File: src/rtl/score_pkg.sv
// Shared definitions for the score display: FSM encoding, segment patterns,
// default parameter values and the double-dabble step helper.
// Latency: n/a (definitions only). Backpressure: n/a.
package score_pkg;

  localparam int BW_DEF             = 7;
  localparam int REFRESH_CYCLES_DEF = 1000;
  localparam int BLANK_LZ_DEF       = 1;

  typedef enum logic [1:0] {
    ST_IDLE   = 2'd0,
    ST_SHIFT  = 2'd1,
    ST_UPDATE = 2'd2
  } state_t;

  // Segments a..g on bits 0..6, active-high.
  localparam logic [6:0] SEG_0     = 7'b0111111;
  localparam logic [6:0] SEG_1     = 7'b0000110;
  localparam logic [6:0] SEG_2     = 7'b1011011;
  localparam logic [6:0] SEG_3     = 7'b1001111;
  localparam logic [6:0] SEG_4     = 7'b1100110;
  localparam logic [6:0] SEG_5     = 7'b1101101;
  localparam logic [6:0] SEG_6     = 7'b1111101;
  localparam logic [6:0] SEG_7     = 7'b0000111;
  localparam logic [6:0] SEG_8     = 7'b1111111;
  localparam logic [6:0] SEG_9     = 7'b1101111;
  localparam logic [6:0] SEG_DASH  = 7'b1000000;
  localparam logic [6:0] SEG_BLANK = 7'b0000000;

  // One double-dabble step on a two-digit accumulator: correct any nibble
  // >= 5 by adding 3, then shift left taking the next binary bit in.
  // Overflow past the tens digit only happens for inputs > 99, whose
  // result is discarded anyway.
  function automatic logic [7:0] dd_step(input logic [7:0] acc, input logic bit_in);
    logic [7:0] adj;
    adj = acc;
    if (adj[3:0] >= 4'd5) adj[3:0] = adj[3:0] + 4'd3;
    if (adj[7:4] >= 4'd5) adj[7:4] = adj[7:4] + 4'd3;
    return {adj[6:0], bit_in};
  endfunction

endpackage

File: src/rtl/score_display_seg7_dec.sv
// BCD digit to 7-segment decoder; non-decimal codes decode to blank.
// Latency: combinational. Backpressure: none.
// Ports: i_bcd (4-bit digit) -> o_seg (segments a..g on bits 0..6).
module seg7_dec
  import score_pkg::*;
(
  input  logic [3:0] i_bcd,
  output logic [6:0] o_seg
);

  always_comb begin
    o_seg = SEG_BLANK;
    case (i_bcd)
      4'd0: o_seg = SEG_0;
      4'd1: o_seg = SEG_1;
      4'd2: o_seg = SEG_2;
      4'd3: o_seg = SEG_3;
      4'd4: o_seg = SEG_4;
      4'd5: o_seg = SEG_5;
      4'd6: o_seg = SEG_6;
      4'd7: o_seg = SEG_7;
      4'd8: o_seg = SEG_8;
      4'd9: o_seg = SEG_9;
      default: o_seg = SEG_BLANK;
    endcase
  end

endmodule

File: src/rtl/score_display.sv
// Converts a binary score to two BCD digits (serial double-dabble) and
// drives a multiplexed two-digit 7-segment display.
// Latency: bcd_o/err_o update BW+1 edges after the sampling edge.
// Backpressure: none; input changes while busy_o is high are picked up
// by the idle compare once the current conversion finishes.
// Ports: clk_i, rst_n_i (async, active-low), counter_val_i (binary score),
//        bcd_o (tens/ones), err_o (score > 99), busy_o, seg_o, dig_sel_o.
module score_display
  import score_pkg::*;
#(
  parameter int BW             = BW_DEF,
  parameter int REFRESH_CYCLES = REFRESH_CYCLES_DEF,
  parameter int BLANK_LZ       = BLANK_LZ_DEF
) (
  input  logic          clk_i,
  input  logic          rst_n_i,
  input  logic [BW-1:0] counter_val_i,
  output logic [7:0]    bcd_o,
  output logic          err_o,
  output logic          busy_o,
  output logic [6:0]    seg_o,
  output logic [1:0]    dig_sel_o
);

  localparam int CW = $clog2(BW + 1);
  localparam int RW = $clog2(REFRESH_CYCLES);

  state_t          r_state;
  state_t          w_state_nxt;

  logic [BW-1:0]   r_val;      // value under conversion
  logic [BW-1:0]   r_sh;       // binary bits still to be shifted in
  logic [7:0]      r_acc;      // BCD accumulator
  logic [CW-1:0]   r_cnt;      // shift steps completed
  logic [BW-1:0]   r_last;     // last converted value
  logic [7:0]      r_bcd;
  logic            r_err;
  logic [RW-1:0]   r_ref;
  logic [1:0]      r_dig_sel;

  logic            w_diff;
  logic            w_start;
  logic            w_step;
  logic            w_update;
  logic            w_busy;
  logic            w_over;
  logic [3:0]      w_digit;
  logic [6:0]      w_seg_dec;

  assign w_diff = (counter_val_i != r_last);
  assign w_over = (32'(r_val) > 32'd99);

  // FSM: state register
  always_ff @(posedge clk_i or negedge rst_n_i) begin
    if (!rst_n_i) r_state <= ST_IDLE;
    else          r_state <= w_state_nxt;
  end

  // FSM: next state
  always_comb begin
    w_state_nxt = r_state;
    case (r_state)
      ST_IDLE:   if (w_diff) w_state_nxt = ST_SHIFT;
      ST_SHIFT:  if (r_cnt == CW'(BW - 1)) w_state_nxt = ST_UPDATE;
      ST_UPDATE: w_state_nxt = ST_IDLE;
      default:   w_state_nxt = ST_IDLE;
    endcase
  end

  // FSM: outputs / datapath strobes
  always_comb begin
    w_start  = 1'b0;
    w_step   = 1'b0;
    w_update = 1'b0;
    w_busy   = 1'b0;
    case (r_state)
      ST_IDLE:   w_start = w_diff;
      ST_SHIFT:  begin w_step = 1'b1; w_busy = 1'b1; end
      ST_UPDATE: begin w_update = 1'b1; w_busy = 1'b1; end
      default:   ;
    endcase
  end

  // Conversion datapath. Results only land in r_bcd/r_err/r_last on the
  // UPDATE edge, so a reset mid-conversion leaves no partial result.
  always_ff @(posedge clk_i or negedge rst_n_i) begin
    if (!rst_n_i) begin
      r_val  <= '0;
      r_sh   <= '0;
      r_acc  <= '0;
      r_cnt  <= '0;
      r_last <= '0;
      r_bcd  <= 8'h00;
      r_err  <= 1'b0;
    end else begin
      if (w_start) begin
        r_val <= counter_val_i;
        r_sh  <= counter_val_i;
        r_acc <= '0;
        r_cnt <= '0;
      end
      if (w_step) begin
        r_acc <= dd_step(r_acc, r_sh[BW-1]);
        r_sh  <= r_sh << 1;
        r_cnt <= r_cnt + 1'b1;
      end
      if (w_update) begin
        r_last <= r_val;
        if (w_over) begin
          r_err <= 1'b1;           // keep the last good score on bcd_o
        end else begin
          r_err <= 1'b0;
          r_bcd <= r_acc;
        end
      end
    end
  end

  // Free-running digit refresh: each digit stays selected REFRESH_CYCLES.
  always_ff @(posedge clk_i or negedge rst_n_i) begin
    if (!rst_n_i) begin
      r_ref     <= '0;
      r_dig_sel <= 2'b01;
    end else if (r_ref == RW'(REFRESH_CYCLES - 1)) begin
      r_ref     <= '0;
      r_dig_sel <= ~r_dig_sel;
    end else begin
      r_ref     <= r_ref + 1'b1;
    end
  end

  assign w_digit = r_dig_sel[1] ? r_bcd[7:4] : r_bcd[3:0];

  seg7_dec u_seg7_dec (
    .i_bcd (w_digit),
    .o_seg (w_seg_dec)
  );

  // Segment output is built from registered state only.
  always_comb begin
    seg_o = w_seg_dec;
    if (r_err)
      seg_o = SEG_DASH;
    else if ((BLANK_LZ != 0) && r_dig_sel[1] && (r_bcd[7:4] == 4'd0))
      seg_o = SEG_BLANK;
  end

  assign bcd_o     = r_bcd;
  assign err_o     = r_err;
  assign busy_o    = w_busy;
  assign dig_sel_o = r_dig_sel;

endmodule

File: config.mk
export PLATFORM = asap7
export DESIGN_NAME = score_display
export DESIGN_NICKNAME = d
export VERILOG_FILES = /design/src/rtl/score_pkg.sv /design/src/rtl/score_display_seg7_dec.sv /design/src/rtl/score_display.sv
export SDC_FILE = /design/constraint.sdc
export NUM_CORES = 1
export LEC_CHECK = 0
export BUFFER_PORTS_ARGS = -buffer_cell BUFx2_ASAP7_75t_R
export CORE_UTILIZATION = 23
export CORNER = BC
export CTS_CLUSTER_DIAMETER = 10
export DETAILED_ROUTE_END_ITERATION = 8
export SYNTH_ARGS = -nofsm -noshare
export SYNTH_HDL_FRONTEND = slang
export SYNTH_SLANG_ARGS = --single-unit
File: constraint.sdc
# times in ps, capacitances in fF
create_clock -name clk_i -period 360 [get_ports clk_i]
set_input_delay 36 -clock clk_i [delete_from_list [all_inputs] [get_ports clk_i]]
set_output_delay 36 -clock clk_i [all_outputs]
set_load 2 [all_outputs]
==> flow_summary_export.csv, run 1 <==
group,metric,value,unit
outcome,status,"complete, no violations",
global_route,top_usage_layer,"M2",
sta,post-route-period-util,79.7,%
run,cap_violations,0,
logic_synthesis,synth_area_leaders,"DFFASRHQNx1 49%, NAND2x1 6.1%, OA21x2 5.5%",
clocking,clkLatencyLatePin,45,ps
floorplanning,die_w,15.7,µm
sta,timing.final.hold_violations,0,
floorplanning,rows,50,
global_route,grt_pass1_wl,1220,µm
place,post-dp-hpwl,538,µm
min_path,min_path_type,"in -> reg",
clocking,postCtsSetupBuffers,0,
setup_path,crit_family,"simple AND/OR/NAND/NOR gates",
logic_synthesis,seq_area_frac_synth,48.6,%
sta,setup_viol,0,
logic_synthesis,yosys.area.top_type,"DFFASRHQNx1",
detailed_routing,viasPerCell,5.93,
setup_path,cp-end-kind,"output port",
setup_path,crit_arrival,251,ps
floorplanning,core_area,184,µm²
cells_and_area,areaGrowthSynthToFinish,15.9,%
power,p_leak,22.2,nW
place,gp_congestion,0.548,
cells_and_area,final.fill_count,823,
floorplanning,dieArea,245,µm²
setup_path,critPathRequiredTime,324,ps
place,placed_area,48.9,µm²
clocking,ctsHtreeMaxLevel,2,
setup_path,crit_fanout,16,
logic_synthesis,synth_top_area_share,48.6,%
power,ir_drop,4.58,mV
global_route,track_usage,3.76,%
floorplanning,initial_utilization,23.3,%
power,powerDensity,22700,nW/µm²
logic_synthesis,syn_area_per_cell,0.152,µm²
cells_and_area,nets,363,
setup_path,critPathBufInv,2,
global_route,overflow,0,
sta,max_slew_margin,30.2,%
detailed_routing,drt_iter0_drc,56,
detailed_routing,drt_pass1_iterations,3,
global_route,grtUsagem4,1.34,%
sta,rsz0062_at_grt,"no",
sta,skew,3.99,ps
detailed_routing,wl_m3,333,µm
floorplanning,ios,28,
setup_path,cp_slowest_cell,"NAND2x1",
cells_and_area,design_area,49.7,µm²
cells_and_area,drive_above_1_share,28.7,%
clocking,clkTransAtPathRegs,22,ps
detailed_routing,routed-wl-m4,58,µm
sta,min_period,287,ps
clocking,cts_hold_buf,0,
place,port_buffers,27,
global_route,gr-usage-m2,9.64,%
logic_synthesis,synth-warning-count,1,
cells_and_area,postLayoutCoreUtil,27.0,%
sta,fmax,3480,MHz
setup_path,setup.worst_path.start_class,"flop",
logic_synthesis,netlist_instances,282,
sta,worst_pin_slew,223,ps
detailed_routing,wl,732,µm
detailed_routing,drc,0,
setup_path,cp_cell_sequence,"INVx1 -> NAND2x1 -> NAND2x1 -> BUFx2",
logic_synthesis,synthDistinctLibCells,27,
setup_path,cp_slowest_stage_delay,66,ps
setup_path,ff2ff_setup_slack,131,ps
global_route,grt_pass1_vias,2494,
cells_and_area,layout_common_cells,"55 x DFFASRHQNx1, 55 x TIEHIx1, 30 x NAND2x1",
detailed_routing,wire_per_inst,1.61,µm
cells_and_area,antenna_cells,0,
sta,holdWs,6.39,ps
clocking,cts_buffers,5,
detailed_routing,ant_nets,0,
logic_synthesis,ys_ff_latch,55,
clocking,cts_resized,0,
detailed_routing,wl_m2,332,µm
clocking,tritoncts,"built",
global_route,grt_max_degree,56,
detailed_routing,vias,2698,
clocking,cts_buffer_depth,2,
logic_synthesis,netlist_area,42.9,µm²
floorplanning,fp.dieH,15.7,µm
clocking,cts-root-buf,"BUFx4",
sta,maxSlewViolCount,0,
sta,final.setup.tns,0,ps
clocking,clock-sinks,55,
setup_path,crit_path_frequent_cell,"NAND2x1",
global_route,use_m3,6.76,%
setup_path,path_class,"reg -> out",
-- cells by family after synthesis --
logic type	count (synthesis)	share of synthesized area, %
AO/OA/AOI/OAI	84	22.4
buffers and inverters	45	6.02
other	1	0.102
XOR/XNOR	15	5.61
flip-flops	55	48.6
AND/OR/NAND/NOR	82	17.2
-- tightest hold or removal path, cell delays in order --
cell and delay (ps):
BUFx2 14, INVx1 8, OAI22x1 6
-- sequential cells by signal (all words and copies together), names as in the netlist --
signal,cells
dig_sel_o,2
bcd_o,8
r_val,7
r_last,7
r_cnt,3
r_acc,8
r_ref,10
r_sh,7
r_state,2
err_o,1
-- synthesized netlist by cell type --
| master | number |
|---|---|
| OA22x2 | 6 |
| AND2x4 | 1 |
| BUFx2 | 16 |
| AOI21x1 | 12 |
| NAND3x1 | 1 |
| NOR2x1 | 1 |
| BUFx3 | 3 |
| OA211x2 | 4 |
| AND3x1 | 17 |
| OR3x1 | 12 |
| OAI22x1 | 12 |
| AND4x1 | 1 |
| TIEHIx1 | 1 |
| XOR2x2 | 11 |
| XNOR2x2 | 4 |
| NAND2x1 | 30 |
| OR2x2 | 2 |
| OR4x1 | 5 |
| OA21x2 | 23 |
| DFFASRHQNx1 | 55 |
| AO32x1 | 2 |
| INVx2 | 1 |
| INVx1 | 25 |
| AO21x1 | 14 |
| OAI21x1 | 10 |
| AND2x2 | 12 |
| AO22x1 | 1 |
-- cell type report --
| cell class | count | area, µm² | share of cell area (%) |
|---|---|---|---|
| inverter | 26 | 1.15 | 2.32 |
| tie | 55 | 2.41 | 4.84 |
| clock inverter | 3 | 0.233 | 0.469 |
| timing repair buffer | 30 | 2.23 | 4.49 |
| tap | 100 | 2.92 | 5.87 |
| multi-input combinational | 181 | 19.4 | 39.0 |
| sequential | 55 | 20.8 | 42.0 |
| clock buffer | 5 | 0.510 | 1.03 |
-- power breakdown --
| part | total (W) | internal (W) | switching [W] |
|---|---|---|---|
| combinational | 0.000581 | 0.000305 | 0.000276 |
| clock | 0.000115 | 0.0000386 | 0.0000764 |
| sequential | 0.000432 | 0.000336 | 0.0000967 |
| total | 0.00113 | 0.000679 | 0.000449 |
-- final timing paths --
path / startpoint / end / cells past startpoint
max: r_state[1] / busy_o / 4
min: counter_val_i[0] / r_sh[0] / 3
max reg2reg: r_state[1] / bcd_o[2] / 3
min reg2reg: r_sh[1] / r_sh[1] / 1
max in group asynchronous: rst_n_i / dig_sel_o[0] / 1
min in group asynchronous: rst_n_i / r_val[5] / 1
-- per-stage QoR --
| stage | std cells | setup WS, ps | power (W) |
|---|---|---|---|
| after floorplan | 336 | 148 | 0.000939 |
| after global placement | 447 | 129 | 0.00102 |
| after detailed placement | 447 | 125 | 0.00102 |
| after CTS | 455 | 73.9 | 0.00114 |
| after global routing | 455 | 63.1 | 0.00118 |
| final | 455 | 73.0 | 0.00113 |
-- layer usage --
metal	part of all wire, %	vias up
M7	0	-
M6	0	0
M5	1.1	0
M4	7.9	8
M3	45	107
M2	45	1542
M1	-	1041
Power figures use the tool's default switching activity.
==> run 2, diff against run 1 <==
- clock period: 360 -> 280 ps (I/O delays scaled with it)
==> flow_summary_export.csv, run 2 (synthesis gave the netlist of run 1 again) <==
group,metric,value,unit
power,ir_drop,5.70,mV
clocking,cts-root-buf,"BUFx4",
clocking,ctsHtreeMaxLevel,2,
detailed_routing,wire_per_inst,1.60,µm
sta,fmax,3750,MHz
setup_path,critPathBufInv,1,
setup_path,ff2ff_setup_slack,64,ps
global_route,grt_pass1_wl,1250,µm
detailed_routing,top_layer,"M5",
global_route,track_usage,3.89,%
sta,worst_pin_slew,158,ps
detailed_routing,vias,2792,
setup_path,cp_slowest_stage_delay,57,ps
place,placed_cells,449,
setup_path,path_class,"reg -> out",
global_route,grt_pass1_vias,2601,
global_route,grt_max_degree,44,
detailed_routing,wl_m3,345,µm
clocking,clkLatencyLatePin,45,ps
sta,setup_viol,0,
setup_path,cp-end-kind,"output port",
sta,rsz0062_at_grt,"no",
cells_and_area,final.fill_count,800,
floorplanning,fp.dieH,15.7,µm
sta,maxSlewViolCount,0,
clocking,postCtsSetupBuffers,0,
sta,holdWs,1.71,ps
detailed_routing,drt_pass1_iterations,4,
power,powerDensity,29100,nW/µm²
sta,skew,3.22,ps
setup_path,setup.worst_path.start_class,"flop",
setup_path,crit_family,"simple AND/OR/NAND/NOR gates",
setup_path,r2r_cells,5,
cells_and_area,fin_cells,464,
setup_path,r2r_end,"r_ref[9]",
setup_path,critPathRequiredTime,252,ps
detailed_routing,drc,0,
clocking,cts_buffers,5,
setup_path,crit_fanout,8,
floorplanning,core_area,184,µm²
run,cap_violations,0,
global_route,overflow,0,
floorplanning,die_w,15.7,µm
floorplanning,initial_utilization,23.3,%
cells_and_area,largest_reg_flops,10,
detailed_routing,routed-wl-m4,51,µm
clocking,clkTransAtPathRegs,22,ps
sta,max_slew_margin,50.6,%
detailed_routing,ant_nets,0,
clocking,cts_buffer_depth,2,
detailed_routing,wl,744,µm
detailed_routing,drt_iter0_drc,110,
sta,min_period,267,ps
setup_path,cp_slowest_cell,"DFFASRHQNx1",
cells_and_area,antenna_cells,0,
clocking,clock-sinks,55,
sta,final.setup.tns,0,ps
floorplanning,ios,28,
floorplanning,rows,50,
cells_and_area,drive_above_1_share,30.8,%
cells_and_area,layout_common_cells,"55 x DFFASRHQNx1, 55 x TIEHIx1, 34 x BUFx2",
sta,timing.final.hold_violations,0,
cells_and_area,areaGrowthSynthToFinish,17.8,%
detailed_routing,wl_m2,335,µm
clocking,tritoncts,"built",
outcome,status,"complete, no violations",
cells_and_area,largest_register,"r_ref",
power,p_leak,22.8,nW
place,port_buffers,27,
setup_path,r2r-start,"r_ref[0]",
place,post-dp-hpwl,552,µm
sta,post-route-period-util,95.2,%
min_path,min_path_type,"in -> async",
setup_path,cp_cell_sequence,"AND2x2 -> AO21x1 -> OR3x1 -> OA211x2 -> OR2x2 -> BUFx2",
floorplanning,dieArea,245,µm²
cells_and_area,nets,372,
power,finalPower,0.00147,W
setup_path,crit_arrival,239,ps
detailed_routing,viasPerCell,6.02,
place,gp_congestion,0.538,
[run 2: cell types whose count changed in the layout (fill, tap and decap cells not counted), sizes merged]
cell / change
BUF: +10
INV: -1
[run 2: repair_timing]
item                       4_1_cts  5_1_grt
hold endpoints to repair         8        0
gates resized for setup          0        1
hold buffers                     7        0
setup endpoints to repair        0        3
[run 2: routing by layer]
metal  vias to the layer above  track usage (%)
M1                        1059                -
M2                        1614             9.60
M3                         107             7.17
M4                          12             1.34
M5                           0            0.971
M6                           0                0
M7                           -                0
[run 2: area by class of cell]
type	count	area (µm²)	area share [%]
clock buffers	6	0.685	1.36
tie cells	55	2.41	4.76
well taps	100	2.92	5.77
inverters	26	1.15	2.28
flip-flops and latches	55	20.8	41.3
repair buffers	39	2.92	5.77
multi-input cells	181	19.4	38.4
clock inverters	2	0.175	0.346
[run 2: metrics by stage]
step / util [%] / cell area (µm²) / setup WS [ps]
6_report: 27.5 / 50.5 / 13.4
4_1_cts: 27.5 / 50.5 / 1.87
5_1_grt: 27.5 / 50.5 / 4.54
3_5_place_dp: 26.7 / 49.1 / 53.7
3_3_place_gp: 26.7 / 49.1 / 57.1
2_1_floorplan: - / 45.2 / 73.7
[run 2: how the worst max path moves through the flow]
stage / start / endpoint / slack (ps) / cells past startpoint
after CTS: dig_sel_o[1] / seg_o[6] / 2 / 6
after detailed placement: dig_sel_o[1] / seg_o[6] / 54 / 6
after floorplan: r_ref[0] / r_ref[9] / 74 / 5
after global placement: dig_sel_o[1] / seg_o[6] / 57 / 6
after global routing: dig_sel_o[1] / seg_o[6] / 5 / 6
final: dig_sel_o[1] / seg_o[6] / 13 / 6
[run 2: worst reg2reg max path, delay by kind of cell, from the launching register on]
kind	cells	stage delay [ps]
flip-flops	1	57
XOR/XNOR	1	27
AND/OR/NAND/NOR	4	122
[run 2: power by group]
group	internal [W]	switching, W
logic	0.000395	0.000350
clock network	0.0000644	0.0000978
registers	0.000431	0.000131
total	0.000891	0.000579
==> run 3, diff against run 2 <==
- SYNTH_HIERARCHICAL: unset -> 1
- SYNTH_MINIMUM_KEEP_SIZE: unset -> 0
==> flow_summary_export.csv, run 3 <==
group,metric,value,unit
logic_synthesis,async_reset_ff_share,100,%
clocking,cts_buffer_depth,2,
sta,post-route-period-util,95.1,%
detailed_routing,wl_m2,358,µm
sta,max_slew_margin,54.6,%
logic_synthesis,yosys.area.top_type,"DFFASRHQNx1",
logic_synthesis,syn_area_per_cell,0.148,µm²
logic_synthesis,synth_commonest_cells,"55 x DFFASRHQNx1, 36 x INVx1, 28 x NAND2x1",
min_path,min_path_type,"in -> async",
detailed_routing,wl_m3,377,µm
sta,final.setup.tns,0,ps
logic_synthesis,synthFlopType,"DFFASRHQNx1",
detailed_routing,routed-wl-m4,54,µm
logic_synthesis,seq_area_frac_synth,45.8,%
power,p_leak,24.3,nW
logic_synthesis,synth-warning-count,33,
sta,worst_pin_slew,145,ps
sta,min_period,266,ps
detailed_routing,drc,0,
global_route,grt_pass1_vias,2727,
sta,timing.final.hold_violations,2,
floorplanning,dieArea,258,µm²
power,ir_drop,6.64,mV
outcome,violations,"hold timing",
floorplanning,core_area,193,µm²
detailed_routing,viasPerCell,6.10,
sta,rsz0062_at_grt,"no",
detailed_routing,drt_iter0_drc,66,
setup_path,cp-end-kind,"output port",
cells_and_area,antenna_cells,0,
setup_path,setup.worst_path.start_class,"flop",
floorplanning,die_w,16.1,µm
clocking,clkTransAtPathRegs,24,ps
logic_synthesis,synth.most_common_cell,"DFFASRHQNx1",
clocking,cts_buffers,5,
setup_path,crit_fanout,7,
cells_and_area,largest_register,"r_ref",
detailed_routing,wire_per_inst,1.64,µm
setup_path,critPathRequiredTime,252,ps
cells_and_area,areaGrowthSynthToFinish,16.5,%
setup_path,path_class,"reg -> out",
sta,fmax,3750,MHz
floorplanning,rows,51,
cells_and_area,multi_input_area,21.3,µm²
power,powerDensity,27600,nW/µm²
detailed_routing,drt_pass1_iterations,2,
cells_and_area,layout_common_cells,"55 x DFFASRHQNx1, 55 x TIEHIx1, 36 x INVx1",
floorplanning,ios,28,
detailed_routing,top_layer,"M5",
outcome,status,"finished with violations",
setup_path,r2r_end,"r_ref[9]",
floorplanning,fp.dieH,16.1,µm
logic_synthesis,synthDistinctLibCells,39,
setup_path,crit_arrival,238,ps
global_route,overflow,0,
cells_and_area,final.fill_count,828,
clocking,clock-sinks,55,
global_route,grt_max_degree,40,
detailed_routing,ant_nets,0,
power,finalPower,0.00147,W
cells_and_area,seq_area,20.8,µm²
place,gp_congestion,0.520,
clocking,clkLatencyLatePin,47,ps
sta,maxSlewViolCount,0,
cells_and_area,drive_above_1_share,28.2,%
run,cap_violations,0,
sta,setup_viol,0,
logic_synthesis,ys_ff_latch,55,
clocking,ctsHtreeMaxLevel,2,
sta,holdWs,-0.342,ps
place,post-dp-hpwl,586,µm
floorplanning,initial_utilization,23.6,%
logic_synthesis,synth_area_leaders,"DFFASRHQNx1 46%, NAND2x1 5.4%, AO21x1 4.2%",
clocking,tritoncts,"built",
detailed_routing,wl,802,µm
sta,skew,4.68,ps
detailed_routing,vias,2981,
logic_synthesis,netlist_area,45.5,µm²
setup_path,r2r-start,"r_ref[0]",
global_route,track_usage,3.94,%
setup_path,r2r_cells,4,
global_route,grt_pass1_wl,1360,µm
setup_path,ff2ff_setup_slack,82,ps
logic_synthesis,netlist_instances,307,
logic_synthesis,synth_top_area_share,45.8,%
cells_and_area,largest_reg_flops,10,
cells_and_area,nets,395,
place,port_buffers,27,
clocking,cts-root-buf,"BUFx4",
run 3: cell count changes in the layout (fill, tap and decap cells not counted), moves of 7 or more:
cell	change
INVx1	+11
AOI22x1	+7
OR3x1	-8
NOR2x1	+9
OAI22x1	-11
AO21x1	+9
run 3: layout make-up:
| cell class | instances | share of cell area, % |
|---|---|---|
| clock buffer | 5 | 0.962 |
| clock inverter | 3 | 0.989 |
| inverter | 38 | 3.19 |
| multi-input combinational | 194 | 40.1 |
| sequential | 55 | 39.3 |
| tap | 102 | 5.60 |
| tie | 55 | 4.53 |
| timing repair buffer | 37 | 5.30 |
run 3: logic make-up after synthesis:
| kind of cell | share of synthesized area, % |
|---|---|
| XOR/XNOR | 5.76 |
| AND/OR/NAND/NOR | 19.0 |
| AO/OA/AOI/OAI | 22.0 |
| buffers and inverters | 7.36 |
| other | 0.0960 |
| flip-flops | 45.8 |
run 3: report_power, final:
group	leakage (nW)	internal, W	switching (W)
clock network	0.638	0.0000532	0.000107
registers	6.28	0.000428	0.000121
logic	17.4	0.000387	0.000370
run 3: what timing repair did:
action                                  CTS  global route
hold buffers                              6             0
endpoints found under the setup margin    0             2
endpoints found under the hold margin     6             0
setup buffers                             0             1
resized for setup                         0             0
run 3: worst max path at each step:
stage                     slack (ps)         start        to  cells past startpoint
after floorplan                   84  dig_sel_o[1]  seg_o[0]                      8
after CTS                          7  dig_sel_o[1]  seg_o[0]                      7
final                             14  dig_sel_o[1]  seg_o[6]                      9
after global routing               5  dig_sel_o[1]  seg_o[6]                      9
after detailed placement          60  dig_sel_o[1]  seg_o[0]                      7
after global placement            63  dig_sel_o[1]  seg_o[0]                      7
run 3: metrics by stage:
| stage | util (%) | area [µm²] | hold WS (ps) | cells | setup WS [ps] |
|---|---|---|---|---|---|
| floorplan | - | 47.9 | 2.21 | 361 | 83.9 |
| global placement | 26.6 | 51.5 | 38.0 | 474 | 62.9 |
| detailed placement | 26.6 | 51.5 | 38.9 | 474 | 59.6 |
| CTS | 27.4 | 52.9 | 4.98 | 488 | 6.51 |
| global route | 27.5 | 53.1 | 2.98 | 489 | 5.01 |
| finish | 27.5 | 53.1 | -0.342 | 489 | 13.7 |
run 3: critical path: stages, from the launching register on:
cell and delay [ps]:
DFFASRHQNx1 54, BUFx6f 21, NAND2x1 8, OA21x2 25, AO21x1 18, NAND2x1 6
OA211x2 26, INVx1 8, OAI21x1 6, BUFx2 17
run 3: routing by layer:
layer	vias to the layer above	GRT usage [%]
M7	-	0
M6	0	0
M5	0	0.860
M4	17	1.33
M3	121	7.29
M2	1705	9.82
M1	1138	-
